==> src/rtl/lsu.sv <==
// Load/store unit: one outstanding data-memory access with lane steering and load extension.
// Optional macro LSU_MISALIGN_TRAP_EN: misaligned H/W accesses skip memory and flag misalign_o.
module lsu #(
    parameter int DWIDTH = 32
) (
    input  logic              clk,
    input  logic              reset,
    input  logic              req_valid_i,
    output logic              req_ready_o,
    input  logic              memren_i,
    input  logic              memwren_i,
    input  logic [2:0]        funct3_i,
    input  logic [DWIDTH-1:0] addr_i,
    input  logic [DWIDTH-1:0] wdata_i,
    output logic              dmem_req_o,
    output logic              dmem_we_o,
    output logic [3:0]        dmem_be_o,
    output logic [DWIDTH-1:0] dmem_addr_o,
    output logic [DWIDTH-1:0] dmem_wdata_o,
    input  logic              dmem_gnt_i,
    input  logic              dmem_rvalid_i,
    input  logic [DWIDTH-1:0] dmem_rdata_i,
    output logic              resp_valid_o,
    output logic [DWIDTH-1:0] resp_data_o,
    output logic              misalign_o
);

    typedef enum logic [1:0] {IDLE, REQ, WAIT, RESP} state_t;

    state_t            state_q, state_d;
    logic              we_q, we_d;
    logic [3:0]        be_q, be_d;
    logic [2:0]        funct3_q, funct3_d;
    logic [DWIDTH-1:0] addr_q, addr_d;
    logic [DWIDTH-1:0] wdata_q, wdata_d;
    logic [DWIDTH-1:0] rdata_q, rdata_d;
    logic              misalign_q, misalign_d;

    logic              accept;
    logic              misaligned;
    logic [3:0]        store_be;
    logic [DWIDTH-1:0] store_data;
    logic [DWIDTH-1:0] load_data;
    logic [DWIDTH-1:0] byte_shift;
    logic [DWIDTH-1:0] half_shift;

    assign req_ready_o = (state_q == IDLE) && !reset;
    assign accept      = req_valid_i && req_ready_o && (memren_i ^ memwren_i);

    always_comb begin
        store_be   = 4'b1111;
        store_data = wdata_i;
        case (funct3_i)
            3'b000, 3'b100: begin
                store_be   = 4'b0001 << addr_i[1:0];
                store_data = {(DWIDTH/8){wdata_i[7:0]}};
            end
            3'b001, 3'b101: begin
                store_be   = 4'b0011 << {addr_i[1], 1'b0};
                store_data = {(DWIDTH/16){wdata_i[15:0]}};
            end
            default: ;
        endcase
    end

    always_comb begin
        misaligned = 1'b0;
`ifdef LSU_MISALIGN_TRAP_EN
        case (funct3_i)
            3'b000, 3'b100: misaligned = 1'b0;
            3'b001, 3'b101: misaligned = addr_i[0];
            default:        misaligned = |addr_i[1:0];
        endcase
`endif
    end

    // Halfword lane uses addr[1] only, so an untrapped odd halfword reads its aligned half.
    always_comb begin
        byte_shift = dmem_rdata_i >> {addr_q[1:0], 3'b000};
        half_shift = dmem_rdata_i >> {addr_q[1], 4'b0000};
        case (funct3_q)
            3'b000:  load_data = {{(DWIDTH-8){byte_shift[7]}}, byte_shift[7:0]};
            3'b001:  load_data = {{(DWIDTH-16){half_shift[15]}}, half_shift[15:0]};
            3'b100:  load_data = {{(DWIDTH-8){1'b0}}, byte_shift[7:0]};
            3'b101:  load_data = {{(DWIDTH-16){1'b0}}, half_shift[15:0]};
            default: load_data = dmem_rdata_i;
        endcase
    end

    always_comb begin
        state_d    = state_q;
        we_d       = we_q;
        be_d       = be_q;
        funct3_d   = funct3_q;
        addr_d     = addr_q;
        wdata_d    = wdata_q;
        rdata_d    = rdata_q;
        misalign_d = misalign_q;
        case (state_q)
            IDLE: begin
                if (accept) begin
                    we_d       = memwren_i;
                    be_d       = store_be;
                    funct3_d   = funct3_i;
                    addr_d     = addr_i;
                    wdata_d    = memwren_i ? store_data : '0;
                    rdata_d    = '0;
                    misalign_d = misaligned;
                    state_d    = misaligned ? RESP : REQ;
                end
            end
            REQ: begin
                if (dmem_gnt_i) begin
                    state_d = we_q ? RESP : WAIT;
                end
            end
            WAIT: begin
                if (dmem_rvalid_i) begin
                    rdata_d = load_data;
                    state_d = RESP;
                end
            end
            RESP:    state_d = IDLE;
            default: state_d = IDLE;
        endcase
    end

    always_ff @(posedge clk) begin
        if (reset) begin
            state_q    <= IDLE;
            we_q       <= 1'b0;
            be_q       <= 4'b0000;
            funct3_q   <= 3'b000;
            addr_q     <= '0;
            wdata_q    <= '0;
            rdata_q    <= '0;
            misalign_q <= 1'b0;
        end else begin
            state_q    <= state_d;
            we_q       <= we_d;
            be_q       <= be_d;
            funct3_q   <= funct3_d;
            addr_q     <= addr_d;
            wdata_q    <= wdata_d;
            rdata_q    <= rdata_d;
            misalign_q <= misalign_d;
        end
    end

    // Request and response buses read as zero outside the state that owns them.
    assign dmem_req_o   = (state_q == REQ);
    assign dmem_we_o    = dmem_req_o && we_q;
    assign dmem_be_o    = dmem_req_o ? be_q : 4'b0000;
    assign dmem_addr_o  = dmem_req_o ? {addr_q[DWIDTH-1:2], 2'b00} : '0;
    assign dmem_wdata_o = dmem_req_o ? wdata_q : '0;
    assign resp_valid_o = (state_q == RESP);
    assign resp_data_o  = resp_valid_o ? rdata_q : '0;
    assign misalign_o   = resp_valid_o && misalign_q;

endmodule

==> config.mk <==
export PLATFORM = ihp-sg13g2
export DESIGN_NAME = lsu
export DESIGN_NICKNAME = d
export VERILOG_FILES = /design/src/rtl/lsu.sv
export SDC_FILE = /design/constraint.sdc
export NUM_CORES = 1
export LEC_CHECK = 0
export BUFFER_PORTS_ARGS = -buffer_cell sg13g2_buf_2
export CORE_AREA = 18 18 204 152
export CTS_CLUSTER_DIAMETER = 120
export DETAILED_ROUTE_END_ITERATION = 8
export DIE_AREA = 0 0 222 170
export GPL_TIMING_DRIVEN = 0
export HOLD_SLACK_MARGIN = 0.02
export MAX_ROUTING_LAYER = Metal4
export PLACE_DENSITY = 0.73
export SKIP_CTS_REPAIR_TIMING = 1
export SLEW_MARGIN = 25
export SYNTH_ARGS = -nofsm -noshare
export SYNTH_HDL_FRONTEND = slang
export SYNTH_SLANG_ARGS = --single-unit
==> constraint.sdc <==
create_clock -name clk -period 3.1 [get_ports clk]
set_input_delay 0.155 -clock clk [delete_from_list [all_inputs] [get_ports clk]]
set_output_delay 0.155 -clock clk [all_outputs]
set_load 0.01 [all_outputs]
* Word level (Yosys, flattened, before mapping) *
Index checks and enable logic that the tools add are counted.

storage, ports and cells
  output and inout bits = 105
  register bits = 106
  bits of input ports = 106
  word-level logic and storage cells = 54

cells by class
  bitwise logic cells = 1
  reductions and logical operators = 14
  muxes and demuxes = 16
  shifts and indexed selects = 4
  equal/unequal tests = 12

operators by type and width
  operator               count
  $mux W32               6
  $pmux W32 S2           2
  $pmux W32 S4           1
  $shr A32 B5 Y16        1
  $shr A32 B5 Y8         1
  $eq A3 B3 Y1 const B   4
  $pmux W2 S4            1
  $pmux W4 S2            1
  $eq A3 B1 Y1 const B   2
  $logic_not A3 Y1       2
  $mux W2                3
  $reduce_and A3 Y1      2
  $eq A2 B2 Y1 const B   2
  $logic_and A1 B1 Y1    4
  $mux W4                1
  $ne A2 B2 Y1 const B   2
  $reduce_or A2 Y1       2
  $shl A1 B2 Y4 const A  1
  $shl A2 B2 Y4 const A  1
  $eq A2 B1 Y1 const B   1
  $logic_not A2 Y1       1
  $ne A2 B1 Y1 const B   1
  $reduce_and A2 Y1      1
  $reduce_bool A2 Y1     1
  other kinds (3)        3

* Longest topological paths before layout *
Gate-level depths: netlist (run 1).

  word-level depth = 6
  mapped depth = 8
  depth with buffers taken out = 4

* Worst setup path before layout (run 1) *
No wires, ideal clock.

  kind = register to register
  start = register state_q[1]
  end = register wdata_q[12]
  stages on the path, launching flop included = 8
  arrival = 0.875 ns
  path buffers = 3
  required time = 2.974 ns
  clock period less this slack = 1.001 ns
  setup slack = 2.099 ns
  library setup time = 0.126 ns
  path through = dfrbpq_1 nor3_2 and3_1 buf_8 buf_16 buf_16 nand3_1 a21oi_1

on the way
  cells in the longest elaborated chain, start to end = 5

RTL lines
  item                              line  text
  start: declaration                30    state_t state_q, state_d;
  start signal: assignment          139   state_q <= state_d;
  $logic_not A2 Y1                  47    assign req_ready_o = (state_q == IDLE) && !reset;
  $logic_and A1 B1 Y1               47
  via req_ready_o                   9     output logic req_ready_o,
  $logic_and A1 B1 Y1 (2 in a row)  48    assign accept = req_valid_i && req_ready_o && (memren_i ^ memwren_i);
  $reduce_and A2 Y1 (no line)       -
  end signal: assignment            144   wdata_q <= wdata_d;
  end: declaration                  35    logic [DWIDTH-1:0] wdata_q, wdata_d;

The timed path passes the listed nets, and every way through them passes these cells.
A chain may end at the register's enable or synchronous reset.

* Worst setup path in the final report (run 1) *
  start = register state_q[0]
  end = output port dmem_wdata_o[17]

on the way
  cells in the longest elaborated chain, start to end = 2

RTL lines
  item              line  text
  $eq A2 B1 Y1      151   assign dmem_req_o = (state_q == REQ);
  $mux W32          155   assign dmem_wdata_o = dmem_req_o ? wdata_q : '0;
  end: declaration  19    output logic [DWIDTH-1:0] dmem_wdata_o,

No other way between the ends.

==> results of run 1 <==
worst min path at each step:
stage,endpoint,startpoint,cells after the start
6_report,addr_q[30],addr_i[30],3
5_1_grt,addr_q[30],addr_i[30],3
4_1_cts,addr_q[20],addr_i[20],3
3_5_place_dp,addr_q[8],addr_q[8],2
3_3_place_gp,wdata_q[22],wdata_q[22],2
2_1_floorplan,addr_q[0],addr_i[0],2
final cells by class:
type                       count  area share
clock inverter                 6     0.00211
buffer                        73      0.0616
sequential                   106       0.336
timing repair buffer         283       0.171
multi-input combinational    523       0.325
clock buffer                  17      0.0485
tie                          109      0.0512
inverter                      12     0.00423
critical path: cells and delay by family, from the launching register on:
family / cells / cell delay [ps]
flip-flops: 1 / 230
AND/OR/NAND/NOR: 2 / 270
buffers and inverters: 6 / 960
through the flow:
step / util / total power [mW]
after CTS: 0.613 / 3.40
after detailed placement: 0.581 / 2.21
after floorplan: - / 2.09
after global placement: 0.564 / 2.19
final: 0.628 / 3.41
after global routing: 0.628 / 3.51
sequential cells by signal (all words and copies together), names as in the netlist:
register	flops
funct3_q	3
we_q	1
wdata_q	32
state_q	2
be_q	4
addr_q	32
rdata_q	32
cells in the final DEF (no fill, tap or decap), types with 3 or more instances in the layout:
cell type      count
a21o_1             8
a221oi_1          15
nand3_1           82
dfrbpq_1         106
nor3_1             7
buf_1             86
buf_16            19
nand2b_1           9
or3_1              9
buf_8             12
nand2_1          121
a21oi_1           89
nor2_1             8
tielo              3
tiehi            106
buf_2            218
nor2b_1           13
dlygate4sd3_1     24
and2_1           104
buf_4             14
and3_1            10
o21ai_1            6
mux2_1            33
inv_1             18
cell families after synthesis:
| kind of cell | Yosys count | share of synthesized area |
|---|---|---|
| XOR/XNOR | 1 | 0.00129 |
| flip-flops | 106 | 0.462 |
| AND/OR/NAND/NOR | 371 | 0.287 |
| multiplexers | 33 | 0.0532 |
| buffers and inverters | 85 | 0.0904 |
| AO/OA/AOI/OAI | 118 | 0.105 |
| other | 2 | 0.00129 |
per-layer routing:
metal   part of all wire  up-vias  routed length [um]  track usage
Metal5                 0        -                   0            -
Metal4             0.021        0                 635            0
Metal3              0.50      115               15100        0.194
Metal2              0.48     2729               14700        0.234
Metal1                 -     3203                   -            -
power by group:
| group | internal, mW | total (mW) | switching, mW |
|---|---|---|---|
| sequential | 1.90 | 1.91 | 0.0123 |
| combinational | 0.149 | 0.310 | 0.162 |
| clock | 0.779 | 1.19 | 0.412 |
| total | 2.83 | 3.41 | 0.586 |
==> metrics.txt, run 1 <==
status=complete, but fails checks; violated checks=max-fanout violations; top-area cell type share of the netlist area=0.462; area delta synth->final=37.4%; slowest stage cell, crit path=dfrbpq_1; CTS tree=built; Syn Inst Count=716; RSZ-0062 raised after global routing=no; dpl hpwl=24700 um; P per Cell Area=221 nW/um2; ANT cells=0; starting density of the core=0.458; Ys Warns=1; fin cells=1129; Wirelength per Cell=26.9 um; Slew @ Worst Pin=363 ps; die height=170 um; residual DRC count=0; Final ANT Viol Nets=0; area of the multi-input gates=5020 um2; die width=222 um; Fin. Hold Viols=0; vias per cell=5.36; setup slack, reg-to-reg=1390 ps; global-route wire length before repair=45200 um; CP Class=reg2out; ratio of cells with drive above 1 in the final layout=0.236; vias in the first global route=6564; I/O pin count=211; top_reg_cell synth=dfrbpq_1; worst-skew pair later-pin latency=300 ps; TNS Setup=0 ps; Nets=1231; max frequency=521 MHz; drt first pass iters=4; Seq/Total Area, Yosys=0.462; CTS max path bufs=2; Setup Viol. Count Final=0; synthesized flop and latch total=106; final wirelength=30400 um; Setup crit end=dmem_wdata_o[17]; hold_ws=34.7 ps; die area=37700 um2; Slew headroom=0.855; Peak supply drop=0.00660 V; most numerous cell in the Yosys netlist=nand2_1; critical path startpoint category=flop; Sink Count=106; worst r2r src=state_q[1]; row count=35; FILL cells=1325; CP required=2940 ps; Lkg Pwr=668 nW; grt ovf=0; Final WS setup=1180 ps; core outline area=24600 um2; Mapped Area=11200 um2; minimum clock period=1920 ps; port buffer count=204; H-Tree Depth=4; largest net degree at the start of global routing=17; Place WS=1400 ps; top post-synthesis cells by area=dfrbpq_1 46%, and2_1 8.4%, nand2_1 7.8%; Post-DP Area=14300 um2; Reg2Reg Depth=9; max cap viols=0; crit path max fanout=8; Syn Area/Cell=15.7 um2; initial antenna violation count=0; clock-pin transition on the worst setup and hold timing paths=30 ps; Reg2Reg Capture Point=wdata_q[18]; num tapcells=0; placed cell count=1082; clock root buffer=buf_8; fin crit share=0.620; max-fanout violation count=1; Reg area=5190 um2; DRT iter0 DRCs=322; hold crit path type=in2reg; Overall Global Routing Usage=0.147; top cells by count, synth=121 x nand2_1, 106 x dfrbpq_1, 104 x and2_1; Critical Path Sink Type=primary output; worst-path cell chain=nor2b_1, buf_1, buf_2, buf_1, buf_2, buf_1, and2_1, buf_2; Final Skew=12.9 ps; max-slew violation count=0; GP Congestion=0.748; via count=6047; largest area contributor in the netlist=dfrbpq_1; Max stage delay on crit path=230 ps; Critical Path AT=1770 ps; fin area=15400 um2; Cell variety after synth=29; worst setup path startpoint=state_q[0]; Num CTS Buffers=17
(Power assumes the default switching activity.)
==> run 2: changes to the inputs <==
--- a/config.mk
+++ b/config.mk
@@ -13,7 +13,7 @@
 export GPL_TIMING_DRIVEN = 0
 export HOLD_SLACK_MARGIN = 0.02
 export MAX_ROUTING_LAYER = Metal4
-export PLACE_DENSITY = 0.73
+export PLACE_DENSITY = 0.76
 export SKIP_CTS_REPAIR_TIMING = 1
 export SLEW_MARGIN = 25
 export SYNTH_ARGS = -nofsm -noshare
==> constraint.sdc (replaced) <==
create_clock -name clk -period 1.75 [get_ports clk]
set_input_delay 0.0875 -clock clk [delete_from_list [all_inputs] [get_ports clk]]
set_output_delay 0.0875 -clock clk [all_outputs]
set_load 0.01 [all_outputs]
==> metrics.txt, run 2 (synthesis gave the netlist of run 1 again) <==
status=complete, but fails checks; violated checks=max-fanout violations; biggest regs=addr_q x32, rdata_q x32, wdata_q x32; RSZ-0062 raised after global routing=no; global-route wire length before repair=44100 um (-2.4%); FILL cells=1253 (-5.4%); CTS max path bufs=2 (unchanged); minimum clock period=1650 ps; grt ovf=0 (unchanged); Pint=5.04 mW (+79%); Fin. Hold Viols=0 (unchanged); Sink Count=106 (unchanged); CTS tree=built; Clk pwr share=0.345 (-0.004); P per Cell Area=380 nW/um2 (+72%); vias in the first global route=6317 (-3.8%); die width=222 um (unchanged); residual DRC count=0 (unchanged); clock-pin transition on the worst setup and hold timing paths=30 ps (about the same); CP Class=reg2reg; net switching power=1.03 mW (+76%); Setup Viol. Count Final=0 (unchanged); via count=6136 (+1.5%); DRT iter0 DRCs=274 (-15%); routed wl Metal3=14800 um (-2.1%); num tapcells=0 (unchanged); clock root buffer=buf_8; H-Tree Depth=4 (unchanged); final wirelength=30900 um (+1.6%); placed cell count=1082 (unchanged); area delta synth->final=42.2%; Final ANT Viol Nets=0 (unchanged); Slew @ Worst Pin=365 ps (+1.35 ps); largest net degree at the start of global routing=17 (unchanged); vias per cell=5.28 (-1.4%); part of the power in combinational logic=0.098 (+0.007); fin crit share=0.941; max cap viols=0 (unchanged); starting density of the core=0.458 (unchanged); Wirelength per Cell=26.6 um (-1.3%); die area=37700 um2 (unchanged); Slew headroom=0.855 (about the same); port buffer count=204 (unchanged); drt first pass iters=4 (unchanged); Lkg Pwr=651 nW (-2.6%); GP Congestion=0.741 (-0.96%); TNS Setup=0 ps (unchanged); Final Skew=4.26 ps (-8.63 ps); CP required=1920 ps (-1020 ps); Metal4 routed wirelength=658 um (+3.6%); Critical Path Sink Type=flop; Overall Global Routing Usage=0.144 (-0.00304); Seq pwr share=0.557 (-0.003); family with the most delay on the worst path=buffers and inverters; crit path max fanout=8 (unchanged); Max stage delay on crit path=410 ps (+180 ps); max-slew violation count=0 (unchanged); most frequent cells in the layout=222 x buf_2, 121 x nand2_1, 106 x dfrbpq_1, 106 x tiehi, 104 x and2_1; worst-skew pair later-pin latency=300 ps (about the same); dpl hpwl=24700 um (about the same); ratio of cells with drive above 1 in the final layout=0.232 (-0.00325); I/O pin count=211 (unchanged); Metal2 WL=15500 um (+5.2%); most common cell after layout, fill and taps aside=buf_2; row count=35 (unchanged); Peak supply drop=0.0141 V (+110%); initial antenna violation count=0 (unchanged); worst path bufs/invs=4 (-2); hold crit path type=in2reg; ANT cells=0 (unchanged); Nets=1264 (+2.7%); max frequency=607 MHz; fin cells=1162 (+2.9%); slowest stage cell, crit path=dlygate4sd3_1; Critical Path AT=1820 ps (+50 ps); Final WS setup=103 ps (-1080 ps); sw frac=0.170 (-0.00172); max-fanout violation count=1 (unchanged); Place WS=63.9 ps (-1340 ps); die height=170 um (unchanged); critical path startpoint category=flop; core outline area=24600 um2 (unchanged); worst-path cell chain=nor3_2, and3_1, buf_8, buf_16, buf_2, nand3_1, dlygate4sd3_1, a21oi_1; Num CTS Buffers=17 (unchanged)
## run 2: cell types whose count changed in the layout (fill, tap and decap cells not counted), sizes merged
cell / previous run / this run
dlygate4sd3: 24 / 57
## run 2: power groups by stage
stage	Sequential [mW]	Clock, mW	Combinational (mW)
6_report	3.38	2.10	0.595
5_1_grt	3.39	2.22	0.647
4_1_cts	3.38	2.13	0.505
3_5_place_dp	3.42	0	0.503
3_3_place_gp	3.41	0	0.465
2_1_floorplan	3.41	0	0.296
## run 2: area by class of cell
| class | instances | area [um2] | area share |
|---|---|---|---|
| Inverter | 12 | 65.3 | 0.00408 |
| Sequential cell | 106 | 5190 | 0.325 |
| Tie cell | 109 | 791 | 0.0495 |
| Buffer | 73 | 953 | 0.0596 |
| Timing Repair Buffer | 316 | 3190 | 0.199 |
| Multi-Input combinational cell | 523 | 5020 | 0.314 |
| Clock buffer | 17 | 749 | 0.0469 |
| Clock inverter | 6 | 32.7 | 0.00204 |
## run 2: worst paths after layout
kind / from / end / slack (ps) / depth (start not counted)
setup / recovery: state_q[1] / wdata_q[0] / 100 / 8
setup reg to reg: state_q[1] / wdata_q[0] / 100 / 8
hold reg to reg: wdata_q[7] / wdata_q[7] / 290 / 2
hold / removal: dmem_rdata_i[28] / rdata_q[28] / 10 / 3
## run 2: tightest hold or removal path, stage by stage
cell	delay, ps
buf_2	70
nand2_1	40
nand3_1	70
## run 2: per-layer routing
metal | vias up | part of all wire | GRT usage
Metal3 | 109 | 0.48 | 0.186
Metal4 | 0 | 0.021 | 0
Metal5 | - | 0 | -
Metal1 | 3262 | - | -
Metal2 | 2765 | 0.50 | 0.235
## run 2: stage by stage
| step | hold WS [ps] | utilization | area (um2) | power, mW |
|---|---|---|---|---|
| 2_1_floorplan | 193 | - | 12000 | 3.70 |
| 3_3_place_gp | 258 | 0.564 | 13900 | 3.88 |
| 3_5_place_dp | 262 | 0.581 | 14300 | 3.92 |
| 4_1_cts | -67.6 | 0.613 | 15100 | 6.02 |
| 5_1_grt | 19.8 | 0.651 | 16000 | 6.25 |
| 6_report | 10.6 | 0.651 | 16000 | 6.08 |
==> run 3: changes to the inputs <==
--- a/config.mk
+++ b/config.mk
@@ -10,7 +10,6 @@
 export CTS_CLUSTER_DIAMETER = 120
 export DETAILED_ROUTE_END_ITERATION = 8
 export DIE_AREA = 0 0 222 170
-export GPL_TIMING_DRIVEN = 0
 export HOLD_SLACK_MARGIN = 0.02
 export MAX_ROUTING_LAYER = Metal4
 export PLACE_DENSITY = 0.76
==> metrics.txt, run 3 (synthesis gave the netlist of run 1 again) <==
crit path max fanout=8 (unchanged); biggest regs=addr_q x32, rdata_q x32, wdata_q x32; minimum clock period=1390 ps (-253 ps); violated checks=max-fanout violations; CP Class=reg2out; RSZ-0062 raised after global routing=no; most used cell, CP=buf_1; Max stage delay on crit path=230 ps (-180 ps); dpl hpwl=21900 um (-11%); initial antenna violation count=0 (unchanged); Slew headroom=0.814 (-0.0405); Overall Global Routing Usage=0.129 (-0.0152); status=complete, but fails checks; vias in the first global route=6044 (-4.3%); final wirelength=27700 um (-10%); worst-skew pair later-pin latency=300 ps (about the same); Peak supply drop=0.0109 V (-23%); P per Cell Area=393 nW/um2 (+3.5%); starting density of the core=0.458 (unchanged); I/O pin count=211 (unchanged); ANT cells=0 (unchanged); Final WS setup=356 ps (+253 ps); max frequency=717 MHz (+18%); Pint=4.98 mW (-1.2%); Critical Path Sink Type=primary output; hold crit path type=in2reg; Setup Viol. Count Final=0 (unchanged); most common cell after layout, fill and taps aside=buf_2; most frequent cells in the layout=212 x buf_2, 121 x nand2_1, 106 x dfrbpq_1, 106 x tiehi, 104 x and2_1; port buffer count=207 (+1.5%); Util after Layout=0.618 (-0.0329); Seq pwr share=0.567 (+0.010); CTS max path bufs=2 (unchanged); worst-path cell chain=nor2b_1, buf_1, buf_1, and2_1, buf_2; Num CTS Buffers=17 (unchanged); GP Congestion=0.744 (+0.39%); die width=222 um (unchanged); TNS Setup=0 ps (unchanged); max cap viols=0 (unchanged); drt first pass iters=4 (unchanged); CTS tree=built; residual DRC count=0 (unchanged); num tapcells=0 (unchanged); fin crit share=0.797 (-0.145); fin area=15200 um2 (-5.0%); hold_ws=21.7 ps (+11.2 ps); largest net degree at the start of global routing=17 (unchanged); row count=35 (unchanged); Lkg Pwr=679 nW (+4.4%); Nets=1214 (-4.0%); Clk pwr share=0.348 (+0.003); hold path startpoint=wdata_i[5]; via count=5868 (-4.4%); ratio of cells with drive above 1 in the final layout=0.210 (-0.0219); worst setup path startpoint=state_q[0]; slowest stage cell, crit path=dfrbpq_1; global-route wire length before repair=40300 um (-8.7%); max-slew violation count=0 (unchanged); H-Tree Depth=4 (unchanged); setup slack, reg-to-reg=400 ps (+300 ps); critical path startpoint category=flop; FILL cells=1317 (+5.1%); Wirelength per Cell=24.9 um (-6.2%); Slew @ Worst Pin=466 ps (+101 ps); DRT iter0 DRCs=238 (-13%); vias per cell=5.28 (about the same); CP required=1660 ps (-260 ps); Fin. Hold Viols=0 (unchanged); Place WS=443 ps (+379 ps); clock-pin transition on the worst setup and hold timing paths=30 ps (about the same); area delta synth->final=35.0%; max-fanout violation count=1 (unchanged); clock root buffer=buf_8; Post-DP Area=13600 um2 (-4.8%); die area=37700 um2 (unchanged); sw frac=0.166 (-0.00439); Final Skew=4.96 ps (+0.701 ps); core outline area=24600 um2 (unchanged); worst r2r src=state_q[0]; Sink Count=106 (unchanged); Final ANT Viol Nets=0 (unchanged); die height=170 um (unchanged); grt ovf=0 (unchanged); part of the power in combinational logic=0.084 (-0.014); Critical Path AT=1310 ps (-510 ps); net switching power=0.990 mW (-4.2%)
-- run 3: cell count changes in the layout (fill, tap and decap cells not counted) --
cell | before | now
buf_8 | 12 | 3
dlygate4sd3_1 | 57 | 50
buf_4 | 14 | 0
buf_16 | 19 | 16
buf_2 | 222 | 212
buf_1 | 82 | 75
-- run 3: stage by stage --
step	cells	total power, mW
2_1_floorplan	823	3.70
3_3_place_gp	1039	3.83
3_5_place_dp	1039	3.84
4_1_cts	1062	5.94
5_1_grt	1112	6.16
6_report	1112	5.98
-- run 3: worst max-delay path: cells and delay by family, from the launching register on --
family | cells | cell delay, ps
buf+inv | 3 | 460
simple gates | 2 | 320
flops | 1 | 230
-- run 3: power groups by stage --
stage               Clock [mW]  Combinational (mW)  Sequential [mW]
detailed placement           0               0.421             3.42
global route              2.21               0.555             3.39
global placement             0               0.415             3.42
CTS                       2.12               0.423             3.39
finish                    2.08               0.504             3.39
floorplan                    0               0.296             3.41
-- run 3: per-layer routing --
metal	track usage	vias to the layer above	wire length, um
Metal3	0.158	78	12700
Metal2	0.220	2627	14600
Metal4	0	0	413
Metal1	-	3163	-
Metal5	-	-	0
-- run 3: path summary, 6_finish.rpt --
path,cells past startpoint,end
setup reg to reg,6,rdata_q[11]
setup / recovery,5,dmem_addr_o[2]
hold reg to reg,2,wdata_q[7]
hold / removal,3,wdata_q[5]
-- run 3: layout make-up --
type	instances	area (um2)	share of cell area
sequential	106	5190	0.342
multi-input combinational	523	5020	0.331
inverter	12	65.3	0.00430
clock buffer	17	749	0.0493
clock inverter	6	32.7	0.00215
tie	109	791	0.0521
timing repair buffer	339	3330	0.219
